`src/rtl/gpio_scan_pkg.sv`:
```
// Shared constants for the GPIO scan responder: field widths, frame length,
// bit offsets of every field inside the 112-bit frame, and the FSM state type.
package gpio_scan_pkg;

  localparam int SEL_WIDTH   = 4;
  localparam int ADDR_WIDTH  = 16;
  localparam int DATA_WIDTH  = 32;
  localparam int WMASK_WIDTH = 4;

  localparam int PORT_LEN  = ADDR_WIDTH + DATA_WIDTH + 2 + WMASK_WIDTH;
  localparam int SCAN_LEN  = SEL_WIDTH + 2 * PORT_LEN;
  localparam int CNT_WIDTH = 7;

  localparam logic [CNT_WIDTH-1:0] CNT_MAX  = 7'd127;
  localparam logic [CNT_WIDTH-1:0] CNT_FULL = 7'(SCAN_LEN);

  // Frame layout MSB->LSB: sel, addr0, din0, csb0, web0, wmask0, addr1, din1, csb1, web1, wmask1
  localparam int SEL_MSB    = SCAN_LEN - 1;
  localparam int SEL_LSB    = SEL_MSB - SEL_WIDTH + 1;
  localparam int ADDR0_MSB  = SEL_LSB - 1;
  localparam int ADDR0_LSB  = ADDR0_MSB - ADDR_WIDTH + 1;
  localparam int DIN0_MSB   = ADDR0_LSB - 1;
  localparam int DIN0_LSB   = DIN0_MSB - DATA_WIDTH + 1;
  localparam int CSB0_BIT   = DIN0_LSB - 1;
  localparam int WEB0_BIT   = CSB0_BIT - 1;
  localparam int WMASK0_MSB = WEB0_BIT - 1;
  localparam int WMASK0_LSB = WMASK0_MSB - WMASK_WIDTH + 1;
  localparam int ADDR1_MSB  = WMASK0_LSB - 1;
  localparam int ADDR1_LSB  = ADDR1_MSB - ADDR_WIDTH + 1;
  localparam int DIN1_MSB   = ADDR1_LSB - 1;
  localparam int DIN1_LSB   = DIN1_MSB - DATA_WIDTH + 1;
  localparam int CSB1_BIT   = DIN1_LSB - 1;
  localparam int WEB1_BIT   = CSB1_BIT - 1;
  localparam int WMASK1_MSB = WEB1_BIT - 1;
  localparam int WMASK1_LSB = WMASK1_MSB - WMASK_WIDTH + 1;

  typedef enum logic {
    ST_IDLE    = 1'b0,
    ST_CAPTURE = 1'b1
  } scan_state_e;

endpackage

```
`src/rtl/gpio_scan_ctrl.sv`:
```
// GPIO scan responder: shifts in a command frame, fires one dual-port SRAM
// access per global_csb strobe, captures read data and reloads it for scan-out.
//
// state      | meaning
// -----------+-----------------------------------------------------------
// ST_IDLE    | shifting / waiting; access edge taken when armed and strobed
// ST_CAPTURE | one cycle after the access edge; dout registered at its end
module gpio_scan_ctrl
  import gpio_scan_pkg::*;
(
  input  logic                   i_clk,
  input  logic                   i_reset,
  input  logic                   i_scan_en,
  input  logic                   i_scan_in,
  input  logic                   i_sram_load,
  input  logic                   i_global_csb,
  output logic                   o_scan_out,
  output logic                   o_frame_err,
  output logic [SEL_WIDTH-1:0]   o_sram_sel,
  output logic                   o_csb0,
  output logic                   o_web0,
  output logic [WMASK_WIDTH-1:0] o_wmask0,
  output logic [ADDR_WIDTH-1:0]  o_addr0,
  output logic [DATA_WIDTH-1:0]  o_din0,
  output logic                   o_csb1,
  output logic                   o_web1,
  output logic [WMASK_WIDTH-1:0] o_wmask1,
  output logic [ADDR_WIDTH-1:0]  o_addr1,
  output logic [DATA_WIDTH-1:0]  o_din1,
  input  logic [DATA_WIDTH-1:0]  i_dout0,
  input  logic [DATA_WIDTH-1:0]  i_dout1
);

  scan_state_e           r_state;
  scan_state_e           w_state_nxt;
  logic [SCAN_LEN-1:0]   r_sreg;
  logic [CNT_WIDTH-1:0]  r_cnt;
  logic [DATA_WIDTH-1:0] r_dout0_q;
  logic [DATA_WIDTH-1:0] r_dout1_q;
  logic                  r_frame_err;
  logic                  w_armed;
  logic                  w_access;
  logic                  w_load_ok;
  logic                  w_err_set;

  // A full frame must be in and shifting stopped before a strobe is honoured.
  assign w_armed   = (r_state == ST_IDLE) && (r_cnt >= CNT_FULL) && !i_scan_en;
  assign w_load_ok = (r_state == ST_IDLE) && i_sram_load;

  always_comb begin
    w_state_nxt = r_state;
    w_access    = 1'b0;
    w_err_set   = 1'b0;
    case (r_state)
      ST_IDLE: begin
        if (!i_global_csb) begin
          if (w_armed) begin
            w_access    = 1'b1;
            w_state_nxt = ST_CAPTURE;
          end else begin
            w_err_set = 1'b1;
          end
        end
      end
      ST_CAPTURE: begin
        w_state_nxt = ST_IDLE;
        if (i_sram_load || !i_global_csb) w_err_set = 1'b1;
      end
      default: w_state_nxt = ST_IDLE;
    endcase
  end

  always_ff @(posedge i_clk) begin
    if (i_reset) r_state <= ST_IDLE;
    else         r_state <= w_state_nxt;
  end

  always_ff @(posedge i_clk) begin
    if (i_reset) begin
      r_sreg <= '0;
    end else if (w_load_ok) begin
      r_sreg[DIN0_MSB:DIN0_LSB] <= r_dout0_q;
      r_sreg[DIN1_MSB:DIN1_LSB] <= r_dout1_q;
    end else if (i_scan_en) begin
      r_sreg <= {r_sreg[SCAN_LEN-2:0], i_scan_in};
    end
  end

  always_ff @(posedge i_clk) begin
    if (i_reset) begin
      r_cnt <= '0;
    end else if (w_access || w_load_ok) begin
      r_cnt <= '0;
    end else if (i_scan_en && (r_cnt != CNT_MAX)) begin
      r_cnt <= r_cnt + 1'b1;
    end
  end

  always_ff @(posedge i_clk) begin
    if (i_reset) begin
      r_dout0_q <= '0;
      r_dout1_q <= '0;
    end else if (r_state == ST_CAPTURE) begin
      r_dout0_q <= i_dout0;
      r_dout1_q <= i_dout1;
    end
  end

  always_ff @(posedge i_clk) begin
    if (i_reset)        r_frame_err <= 1'b0;
    else if (w_err_set) r_frame_err <= 1'b1;
  end

  assign o_scan_out  = r_sreg[SCAN_LEN-1];
  assign o_frame_err = r_frame_err;

  // Chip selects only go active in the cycle that closes on the access edge.
  assign o_sram_sel = r_sreg[SEL_MSB:SEL_LSB];
  assign o_csb0     = r_sreg[CSB0_BIT] | i_global_csb | ~w_armed;
  assign o_web0     = r_sreg[WEB0_BIT];
  assign o_wmask0   = r_sreg[WMASK0_MSB:WMASK0_LSB];
  assign o_addr0    = r_sreg[ADDR0_MSB:ADDR0_LSB];
  assign o_din0     = r_sreg[DIN0_MSB:DIN0_LSB];
  assign o_csb1     = r_sreg[CSB1_BIT] | i_global_csb | ~w_armed;
  assign o_web1     = r_sreg[WEB1_BIT];
  assign o_wmask1   = r_sreg[WMASK1_MSB:WMASK1_LSB];
  assign o_addr1    = r_sreg[ADDR1_MSB:ADDR1_LSB];
  assign o_din1     = r_sreg[DIN1_MSB:DIN1_LSB];

endmodule

```
`config.mk`:
```
export PLATFORM = asap7
export DESIGN_NAME = gpio_scan_ctrl
export DESIGN_NICKNAME = d
export VERILOG_FILES = /design/src/rtl/gpio_scan_pkg.sv /design/src/rtl/gpio_scan_ctrl.sv
export SDC_FILE = /design/constraint.sdc
export NUM_CORES = 1
export LEC_CHECK = 0
export BUFFER_PORTS_ARGS = -buffer_cell BUFx4_ASAP7_75t_R
export CAP_MARGIN = 15
export CORE_MARGIN = 1
export CORE_UTILIZATION = 30
export CORNER = WC
export DETAILED_ROUTE_END_ITERATION = 16
export GPL_TIMING_DRIVEN = 0
export PLACE_DENSITY = 0.49
export SKIP_LAST_GASP = 1
export SYNTH_ARGS = -nofsm -noshare
export SYNTH_HDL_FRONTEND = slang
export SYNTH_SLANG_ARGS = --single-unit
```
`constraint.sdc`:
```
# times in ps, capacitances in fF
create_clock -name i_clk -period 680 [get_ports i_clk]
set_clock_uncertainty 10 [all_clocks]
set_input_delay 68 -clock i_clk [delete_from_list [all_inputs] [get_ports i_clk]]
set_output_delay 68 -clock i_clk [all_outputs]
set_load 0.5 [all_outputs]
```
==> results of run 1 <==
==> layout make-up <==
| cell class | instances | area [um^2] |
|---|---|---|
| fill | 2286 | 277 |
| sequential | 185 | 53.9 |
| multi-input combinational | 521 | 52.6 |
| buffer | 304 | 23.6 |
| timing repair buffer | 251 | 23.6 |
| clock buffer | 30 | 6.52 |
| inverter | 122 | 5.34 |
| tap | 156 | 4.55 |
| clock inverter | 2 | 0.233 |
==> path summary, 6_finish.rpt <==
| path | start | end | slack (ps) | depth (start not counted) |
|---|---|---|---|---|
| worst max-delay path | r_state$_SDFF_PP0_ | o_csb0 | 157 | 5 |
| worst min-delay path | i_sram_load | r_cnt[6]$_SDFFE_PP0P_ | 16 | 4 |
| worst max register to register | r_state$_SDFF_PP0_ | r_sreg[69]$_SDFFE_PP0P_ | 312 | 7 |
| worst min register to register | r_cnt[6]$_SDFFE_PP0P_ | r_cnt[6]$_SDFFE_PP0P_ | 82 | 1 |
==> routing by layer <==
metal	up-vias	GRT usage, %	wire length [um]
M3	358	13.4	1460
M2	5089	16.5	1370
M6	0	0	0
M1	4029	-	-
M4	125	3.12	203
M7	-	0	0
M5	0	2.63	119
==> sequential cells by signal, summed over array words and instances, names as in the netlist <==
name and flops:
r_sreg 112, r_dout0_q 32, r_dout1_q 32, r_cnt 7, o_frame_err 1, r_state 1
==> logic make-up (layout without fill, tap and decap cells) <==
kind of cell           count (synthesis)  in the layout  share of synthesized area, %
buffers and inverters                426            709                          21.4
AO/OA/AOI/OAI                        304            304                          24.6
AND/OR/NAND/NOR                      217            217                          14.2
flip-flops                           185            185                          39.8
==> through the flow <==
stage	instance area (um^2)	util (%)	worst slack (ps)	hold slack [ps]	total power, uW
floorplan	136	-	337	77.2	329
global placement	159	35.5	240	82.1	359
detailed placement	159	35.5	242	81.8	359
CTS	168	37.6	136	0.0208	616
global route	170	38.1	119	0.290	631
finish	170	38.1	157	15.5	611
==> power breakdown <==
part	leakage [uW]	switching, uW	total (uW)	internal, uW
Clock	0.140	97.0	257	160
Sequential	0.482	3.36	266	262
Combinational	2.04	33.6	88.1	52.5
Total	2.67	134	611	475
==> cell usage after synthesis, drive strengths merged <==
| master | number | share of area, % |
|---|---|---|
| AND2 | 1 | 0.065 |
| AND3 | 2 | 0.13 |
| AND4 | 2 | 0.15 |
| AO21 | 50 | 3.2 |
| AO31 | 1 | 0.17 |
| AOI21 | 2 | 0.17 |
| AOI211 | 2 | 0.26 |
| BUF | 304 | 17 |
| DFFHQN | 185 | 40 |
| INV | 122 | 3.9 |
| NAND2 | 134 | 8.7 |
| NOR2 | 68 | 4.4 |
| NOR3 | 1 | 0.12 |
| OA21 | 65 | 4.9 |
| OA211 | 182 | 16 |
| OA31 | 1 | 0.16 |
| OAI21 | 1 | 0.086 |
| OR2 | 2 | 0.13 |
| OR3 | 3 | 0.19 |
| OR4 | 4 | 0.30 |
==> worst min-delay path, cell delays in order <==
cell,delay (ps)
BUFx4,32
AO21x1,30
AO31x2,37
AOI21x1,14
==> timing repair <==
action / CTS / global route
endpoints found under the hold margin: 39 / 32
setup buffers: 0 / 0
hold buffers: 39 / 30
==> qor.csv, run 1 <==
stage,metric,value,unit
sta,Final min period,523,ps
final_layout,"commonest non-fill, non-tap cell in the layout",BUFx2,
final_layout,ratio of cells with drive above 1 in the final layout,59.4,%
clock_network,insertion delay to the later sink of the worst-skew pair,136,ps
worst_setup_path,"slowest stage delay, CP",81,ps
floorplan,IO Pins,184,
sta,Slew headroom,66.6,%
sta,RSZ-0062 raised after global routing,false,
floorplan,num rows,78,
worst_setup_path,crit-path cells,BUFx6f > BUFx2 > AND3x1 > NAND2x1 > BUFx4,
worst_setup_path,CP Buf/Inv Count,3,
pwr,VDD IR max,0.00181,V
floorplan,DIE WIDTH,23.3,um
placed_design,IO Port Bufs,182,
routing,Residual DRC,0,
floorplan,Core ar.,447,um^2
final_layout,fin nets,1472,
worst_setup_path,WP data arrival,445,ps
final_layout,most frequent cells in the layout,"BUFx2, DFFHQNx1, BUFx4, OA211x2, NAND2x1",
sta,Finish-stage setup viols,0,
routing,Avg WL per Cell,2.00,um
sta,fmax,1910,MHz
floorplan,DIE HEIGHT,23.3,um
yosys,cells after synthesis,1132,
worst_setup_path,Crit Path Class,reg2out,
worst_setup_path,CP max FO,10,
clock_network,CTS tree,built,
yosys,register area share after synthesis,39.8,%
min_path,Hold WC Path Type,in2reg,
outcome,status,finished clean,
yosys,Mapped Nets,1202,
global_route,first-pass GRT wire length,4720,um
pwr,LEAKAGE,2.67,uW
yosys,yosys warns,1,
worst_setup_path,Startpoint Class,register,
pwr,power density over cell area,3590,nW/um^2
routing,final WL,3140,um
clock_network,Max Buffers Root-to-Sink,2,
clock_network,clock root buffer,BUFx4,
routing,detailed router's first-iteration violation count,180,
global_route,vias in the first global route,8857,
floorplan,die area,541,um^2
placed_design,DP Cell Count,1470,
placed_design,Detailed Place HPWL,2370,um
placed_design,gpl congestion,0.535,
routing,Routed Antenna Nets,0,
final_layout,Final Non-Filler Cells,1571,
clock_network,TritonCTS buffer count,17,
sta,fin. max-slew vios,0,
yosys,Yosys reg bits,185,
clock_network,clock sinks,185,
routing,Pre-Repair DR Iteration Count,4,
clock_network,H-tree Lvls,4,
global_route,gr ovfl total,0,
worst_setup_path,CP top delay family,buffers and inverters,
yosys,Unique masters post-synth,24,
worst_setup_path,CP Capture Type,output port,
sta,Final Cycle Share,76.9,%
sta,Final Hold Violating Endpoints,0,
clock_network,Worst-path clk slew,26,ps
yosys,Post-Synthesis Cell Area,136,um^2
final_layout,area delta synth->final,25.8,%
sta,Least-Margin Pin Slew,107,ps
floorplan,Initial Utilization,30.3,%
worst_setup_path,Crit-path slowest cell,DFFHQNx1,
clock_network,CTS-repair resized insts,0,
final_layout,antenna fix cells,0,
global_route,All-Layer GR Usage,7.26,%
worst_setup_path,WP data required,602,ps
global_route,largest net degree at the start of global routing,17,
routing,via/cell ratio,6.11,
sta,TNS Setup,0,ps
routing,total number of vias,9601,
job,max_cap viols,0,
yosys,Synth Area per Inst,0.120,um^2
No activity file was read; power rests on OpenSTA's default activity.
==> inputs of run 2 (changes only) <==
Settings changed: ABC_AREA set to 1.
Clock period 680 ps to 540 ps, I/O delays scaled along.
==> run 2 against run 1 <==
Effect of this change:
- synthesized cell count decreased by 10%
- count of clock-buffer cells in the layout shrank 4
- die area shrank 4.8%
==> qor.csv, run 2 <==
stage,metric,value,unit,change
yosys,cells after synthesis,1018,,-10%
worst_setup_path,R2R Path End,r_sreg[83]$_SDFFE_PP0P_,,
final_layout,fin nets,1360,,-7.6%
placed_design,gpl congestion,0.525,,-1.8%
sta,fin. max-slew vios,0,,unchanged
worst_setup_path,r2r setup slk,153,ps,-159 ps
sta,Final Cycle Share,93.0,%,
yosys,Area contributors post-synth,"DFFHQNx1, BUFx2, OA21x2",,
pwr,LEAKAGE,2.56,uW,-4.0%
worst_setup_path,FF-to-FF Start,r_state$_SDFF_PP0_,,
floorplan,DIE WIDTH,22.7,um,-2.4%
worst_setup_path,WP data arrival,438,ps,-7 ps
worst_setup_path,Reg2Reg Depth,7,,unchanged
final_layout,most frequent cells in the layout,"BUFx2, DFFHQNx1, BUFx4, INVx1, OA21x2",,
clock_network,H-tree Lvls,4,,unchanged
yosys,Unique masters post-synth,25,,+4.2%
yosys,Yosys reg bits,185,,unchanged
final_layout,fill cell count,2218,,-3.0%
final_layout,antenna fix cells,0,,unchanged
sta,Final Hold Violating Endpoints,0,,unchanged
final_layout,ratio of cells with drive above 1 in the final layout,58.0,%,-1.3 points
outcome,status,finished clean,,
final_layout,Final Non-Filler Cells,1455,,-7.4%
placed_design,DP Cell Count,1352,,-8.0%
floorplan,num rows,76,,-2.6%
routing,Avg WL per Cell,2.11,um,+5.6%
yosys,Post-Synthesis Cell Area,128,um^2,-5.3%
global_route,vias in the first global route,8602,,-2.9%
routing,Residual DRC,0,,unchanged
floorplan,DIE HEIGHT,22.7,um,-2.4%
floorplan,Core ar.,423,um^2,-5.3%
worst_setup_path,CP Capture Type,output port,,
clock_network,Max Buffers Root-to-Sink,2,,unchanged
floorplan,IO Pins,184,,unchanged
yosys,post-synth top area cell,DFFHQNx1,,
yosys,post-synth top area share,42.0,%,+2.2 points
final_layout,Top reg by flops,r_sreg,,
global_route,All-Layer GR Usage,7.29,%,+0.034 points
pwr,VDD IR max,0.00179,V,-1.2%
routing,total number of vias,9150,,-4.7%
routing,detailed router's first-iteration violation count,144,,-20%
sta,RSZ-0062 raised after global routing,false,,
sta,Final min period,502,ps,
yosys,yosys warns,1,,unchanged
clock_network,insertion delay to the later sink of the worst-skew pair,129,ps,-7 ps
worst_setup_path,WP data required,476,ps,-126 ps
yosys,top_reg_cell synth,DFFHQNx1,,
sta,Finish-stage setup viols,0,,unchanged
yosys,Synth Area per Inst,0.126,um^2,+5.4%
placed_design,IO Port Bufs,182,,unchanged
clock_network,clock sinks,185,,unchanged
yosys,Mapped Nets,1088,,-9.5%
pwr,power density over cell area,4200,nW/um^2,+17%
min_path,HP Start,i_dout0[28],,
worst_setup_path,Startpoint Class,register,,
global_route,largest net degree at the start of global routing,17,,unchanged
routing,Routed Antenna Nets,0,,unchanged
final_layout,area taken by multi-input logic gates,50.6,um^2,-3.7%
yosys,register area share after synthesis,42.0,%,+2.2 points
worst_setup_path,Crit Path Class,reg2out,,
yosys,Synth async-reset ratio,0,%,unchanged
min_path,Hold WC Path Type,in2reg,,
final_layout,register area,53.9,um^2,unchanged
final_layout,max reg flops,112,,unchanged
sta,Slew headroom,64.4,%,-2.2 points
global_route,first-pass GRT wire length,4650,um,-1.6%
worst_setup_path,CP max FO,4,,-6
routing,via/cell ratio,6.29,,+2.9%
floorplan,Initial Utilization,30.3,%,about the same
min_path,worst hold path endpoint,r_dout0_q[28]$_SDFFE_PP0P_,,
placed_design,Detailed Place HPWL,2300,um,-3.1%
sta,TNS Setup,0,ps,unchanged
sta,Least-Margin Pin Slew,114,ps,+7.06 ps
final_layout,area delta synth->final,26.4,%,
clock_network,TritonCTS buffer count,17,,unchanged
final_layout,"commonest non-fill, non-tap cell in the layout",BUFx2,,
clock_network,CTS tree,built,,
yosys,most frequent cell after synthesis,BUFx2,,
final_layout,Largest regs,"r_sreg (112), r_dout0_q (32), r_dout1_q (32)",,
job,max_cap viols,0,,unchanged
routing,Pre-Repair DR Iteration Count,3,,-1
yosys,most common library cells after synthesis,"BUFx2, DFFHQNx1, INVx1, OA21x2, AOI21x1",,
floorplan,die area,515,um^2,-4.8%
sta,fmax,1990,MHz,
min_path,worst hold stages,4,,unchanged
clock_network,Worst-path clk slew,28,ps,+2 ps
clock_network,clock root buffer,BUFx4,,
global_route,gr ovfl total,0,,unchanged
routing,final WL,3070,um,-2.2%
run 2: report_power, final:
group / switching (uW) / internal (uW) / total, uW
clock network: 119 / 156 / 275
logic: 33.3 / 42.1 / 77.3
registers: 1.83 / 326 / 328
run 2: kinds of logic after synthesis:
kind of cell	count (synthesis)	share of synthesized area [%]
buf+inv	369	18.6
compound gates	316	28.9
flops	185	42.0
simple gates	145	10.1
xor+xnor	3	0.375
run 2: how the worst max path moves through the flow:
stage	from	to	slack [ps]	cells past startpoint
2_1_floorplan	r_state$_SDFF_PP0_	r_sreg[35]$_SDFFE_PP0P_	196	8
3_3_place_gp	r_cnt[4]$_SDFFE_PP0P_	o_csb0	134	7
3_5_place_dp	r_cnt[4]$_SDFFE_PP0P_	o_csb0	130	7
4_1_cts	r_cnt[5]$_SDFFE_PP0P_	o_csb0	2	7
5_1_grt	r_cnt[5]$_SDFFE_PP0P_	o_csb0	9	7
6_report	r_cnt[5]$_SDFFE_PP0P_	o_csb0	38	7
run 2: worst max-delay path: stages (launching register included):
cell	delay [ps]
DFFHQNx1	93
NOR2x1	35
NAND2x2	33
NOR2x1	28
NAND2x2	31
INVx1	27
NAND2x1	20
BUFx4	41
run 2: layout make-up:
class	instances	share of cell area (%)
timing repair buffer	253	14.6
multi-input combinational	464	31.2
clock buffer	26	3.11
inverter	134	3.65
tap	152	2.73
clock inverter	6	0.341
sequential	185	33.2
buffer	235	11.1
run 2: metrics by stage:
stage                     setup slack, ps  hold WS (ps)  power [uW]  cell area (um^2)  utilization, %
after detailed placement              130          78.6         411               151            35.8
after global routing                 8.70          4.22         700               162            38.3
after floorplan                       196          65.6         382               128               -
after CTS                            1.86         0.754         688               162            38.3
final                                37.6          13.4         681               162            38.3
after global placement                134          78.7         411               151            35.8
run 2: per-layer routing:
layer	wire length (um)	part of all wire, %	vias up	track usage [%]
M6	0	0	0	0
M4	214	7.0	96	2.44
M5	87	2.8	0	1.84
M2	1390	45	4930	17.6
M1	-	-	3744	-
M7	0	0	-	0
M3	1390	45	380	13.8
run 2: what timing repair did:
action	CTS	global route
endpoints found under the hold margin	67	2
setup endpoints to repair	2	2
pin swaps	0	1
hold buffers	67	2
gates resized for setup	0	2
setup buffers	1	1
==> inputs of run 3 (changes only) <==
Settings changed: GPL_ROUTABILITY_DRIVEN set to 0.
Clock period 540 ps to 550 ps, I/O delays scaled along.
==> run 3 against run 2 <==
Effect of this change:
- power is 1.8% lower
- routed wire length is 0.23% lower
- die area did not move
- combinational power is 2% lower
- non-clock buffer count is 1 lower
- global-route usage is essentially flat
- worst hold slack worse by 8.8 ps
- worst setup slack better by 2.3 ps
- critical path type unchanged
- highest routed layer unchanged
==> qor.csv, run 3 (synthesized netlist as in run 2, its figures left out) <==
stage,metric,value,unit,change
routing,final WL,3070,um,-0.23%
clock_network,insertion delay to the later sink of the worst-skew pair,128,ps,about the same
worst_setup_path,WP data required,485,ps,+9 ps
floorplan,num rows,76,,unchanged
worst_setup_path,R2R Path End,r_sreg[83]$_SDFFE_PP0P_,,
worst_setup_path,Startpoint Class,register,,
sta,Finish-stage setup viols,0,,unchanged
min_path,HP Start,i_global_csb,,
worst_setup_path,Reg2Reg Depth,7,,unchanged
min_path,worst hold stages,5,,+1
sta,Least-Margin Pin Slew,114,ps,+0.0973 ps
job,max_cap viols,0,,unchanged
sta,RSZ-0062 raised after global routing,false,,
clock_network,Worst-path clk slew,28,ps,about the same
clock_network,Max Buffers Root-to-Sink,2,,unchanged
routing,detailed router's first-iteration violation count,119,,-17%
floorplan,Initial Utilization,30.3,%,unchanged
sta,Final min period,510,ps,
global_route,first-pass GRT wire length,4640,um,-0.19%
pwr,LEAKAGE,2.56,uW,about the same
clock_network,H-tree Lvls,4,,unchanged
worst_setup_path,FF-to-FF Start,r_state$_SDFF_PP0_,,
routing,via/cell ratio,6.27,,-0.25%
routing,Routed Antenna Nets,0,,unchanged
routing,Avg WL per Cell,2.11,um,-0.16%
min_path,Hold WC Path Type,in2reg,,
placed_design,DP Cell Count,1352,,unchanged
final_layout,Top reg by flops,r_sreg,,
sta,fin. max-slew vios,0,,unchanged
routing,Residual DRC,0,,unchanged
final_layout,max reg flops,112,,unchanged
sta,Slew headroom,64.3,%,about the same
floorplan,IO Pins,184,,unchanged
placed_design,IO Port Bufs,182,,unchanged
final_layout,fin nets,1359,,-0.074%
global_route,All-Layer GR Usage,7.28,%,-0.013 points
sta,TNS Setup,0,ps,unchanged
final_layout,area delta synth->final,26.3,%,about the same
pwr,VDD IR max,0.00175,V,-1.8%
global_route,vias in the first global route,8588,,-0.16%
worst_setup_path,Crit Path Class,reg2out,,
final_layout,Largest regs,"r_sreg (112), r_dout0_q (32), r_dout1_q (32)",,
sta,fmax,1960,MHz,
clock_network,clock sinks,185,,unchanged
floorplan,Core ar.,423,um^2,unchanged
global_route,gr ovfl total,0,,unchanged
sta,Final Hold Violating Endpoints,0,,unchanged
routing,total number of vias,9121,,-0.32%
outcome,status,finished clean,,
final_layout,Final Non-Filler Cells,1454,,-0.069%
sta,final worst slack,39.9,ps,+2.34 ps
worst_setup_path,r2r setup slk,163,ps,+10 ps
final_layout,ratio of cells with drive above 1 in the final layout,57.9,%,-0.11 points
final_layout,antenna fix cells,0,,unchanged
placed_design,Detailed Place HPWL,2300,um,unchanged
routing,Pre-Repair DR Iteration Count,4,,+1
final_layout,most frequent cells in the layout,"BUFx2, DFFHQNx1, BUFx4, INVx1, OA21x2",,
pwr,power density over cell area,4120,nW/um^2,-1.8%
clock_network,TritonCTS buffer count,17,,unchanged
global_route,largest net degree at the start of global routing,17,,unchanged
floorplan,die area,515,um^2,unchanged
placed_design,Placement Setup Slack,139,ps,+9.00 ps
worst_setup_path,CP Capture Type,output port,,
clock_network,CTS tree,built,,
floorplan,DIE WIDTH,22.7,um,unchanged
worst_setup_path,WP data arrival,445,ps,+7 ps
clock_network,clock root buffer,BUFx4,,
final_layout,fill cell count,2216,,-0.090%
floorplan,DIE HEIGHT,22.7,um,unchanged
sta,worst hold slack,4.54,ps,-8.84 ps
final_layout,"commonest non-fill, non-tap cell in the layout",BUFx2,,
worst_setup_path,CP max FO,4,,unchanged
min_path,worst hold path endpoint,r_state$_SDFF_PP0_,,
sta,Final Cycle Share,92.7,%,
==> run 3: what timing repair did <==
item | CTS | global route
endpoints found under the hold margin | 61 | 7
setup buffers | 1 | 1
hold buffers | 61 | 7
resized for setup | 0 | 1
setup endpoints to repair | 2 | 2
==> run 3: report_power, final <==
part / internal (uW) / total, uW / switching (uW)
registers: 320 / 322 / 1.79
clock network: 153 / 270 / 117
logic: 41.2 / 75.8 / 32.6
==> run 3: worst max-delay path, stage by stage, from the launching register on <==
cell and delay, ps:
DFFHQNx1 93, NOR2x1 30, NAND2x1 38, NOR2x1 34, NAND2x2 32, INVx1 27
NAND2x1 20, BUFx4 41
==> run 3: cell type report <==
cell class / instances / area [um^2] / share of cell area, %
Buffer: 235 / 18.0 / 11.1
Clock buffer: 26 / 5.04 / 3.11
Clock inverter: 6 / 0.554 / 0.342
Inverter: 134 / 5.92 / 3.65
Multi-Input combinational cell: 464 / 50.6 / 31.2
Sequential cell: 185 / 53.9 / 33.3
Tap cell: 152 / 4.43 / 2.73
Timing Repair Buffer: 252 / 23.7 / 14.6
==> run 3: per-stage QoR <==
| stage | instance area, um^2 | total power (uW) | util, % |
|---|---|---|---|
| CTS | 162 | 675 | 38.2 |
| global placement | 151 | 403 | 35.8 |
| floorplan | 128 | 376 | - |
| finish | 162 | 668 | 38.3 |
| detailed placement | 151 | 404 | 35.8 |
| global route | 162 | 687 | 38.3 |
==> run 3: how the worst max path moves through the flow <==
stage / start / endpoint / cells past startpoint
floorplan: r_state$_SDFF_PP0_ / r_sreg[35]$_SDFFE_PP0P_ / 8
global placement: r_cnt[4]$_SDFFE_PP0P_ / o_csb0 / 7
detailed placement: r_cnt[4]$_SDFFE_PP0P_ / o_csb0 / 7
CTS: r_cnt[5]$_SDFFE_PP0P_ / o_csb0 / 7
global route: r_cnt[5]$_SDFFE_PP0P_ / o_csb0 / 7
finish: r_cnt[5]$_SDFFE_PP0P_ / o_csb0 / 7
==> run 3: layer usage <==
layer | up-vias | track usage [%] | wire length [um]
M6 | 0 | 0 | 0
M1 | 3742 | - | -
M5 | 0 | 1.84 | 87
M2 | 4919 | 17.5 | 1390
M7 | - | 0 | 0
M4 | 96 | 2.44 | 210
M3 | 364 | 13.8 | 1380
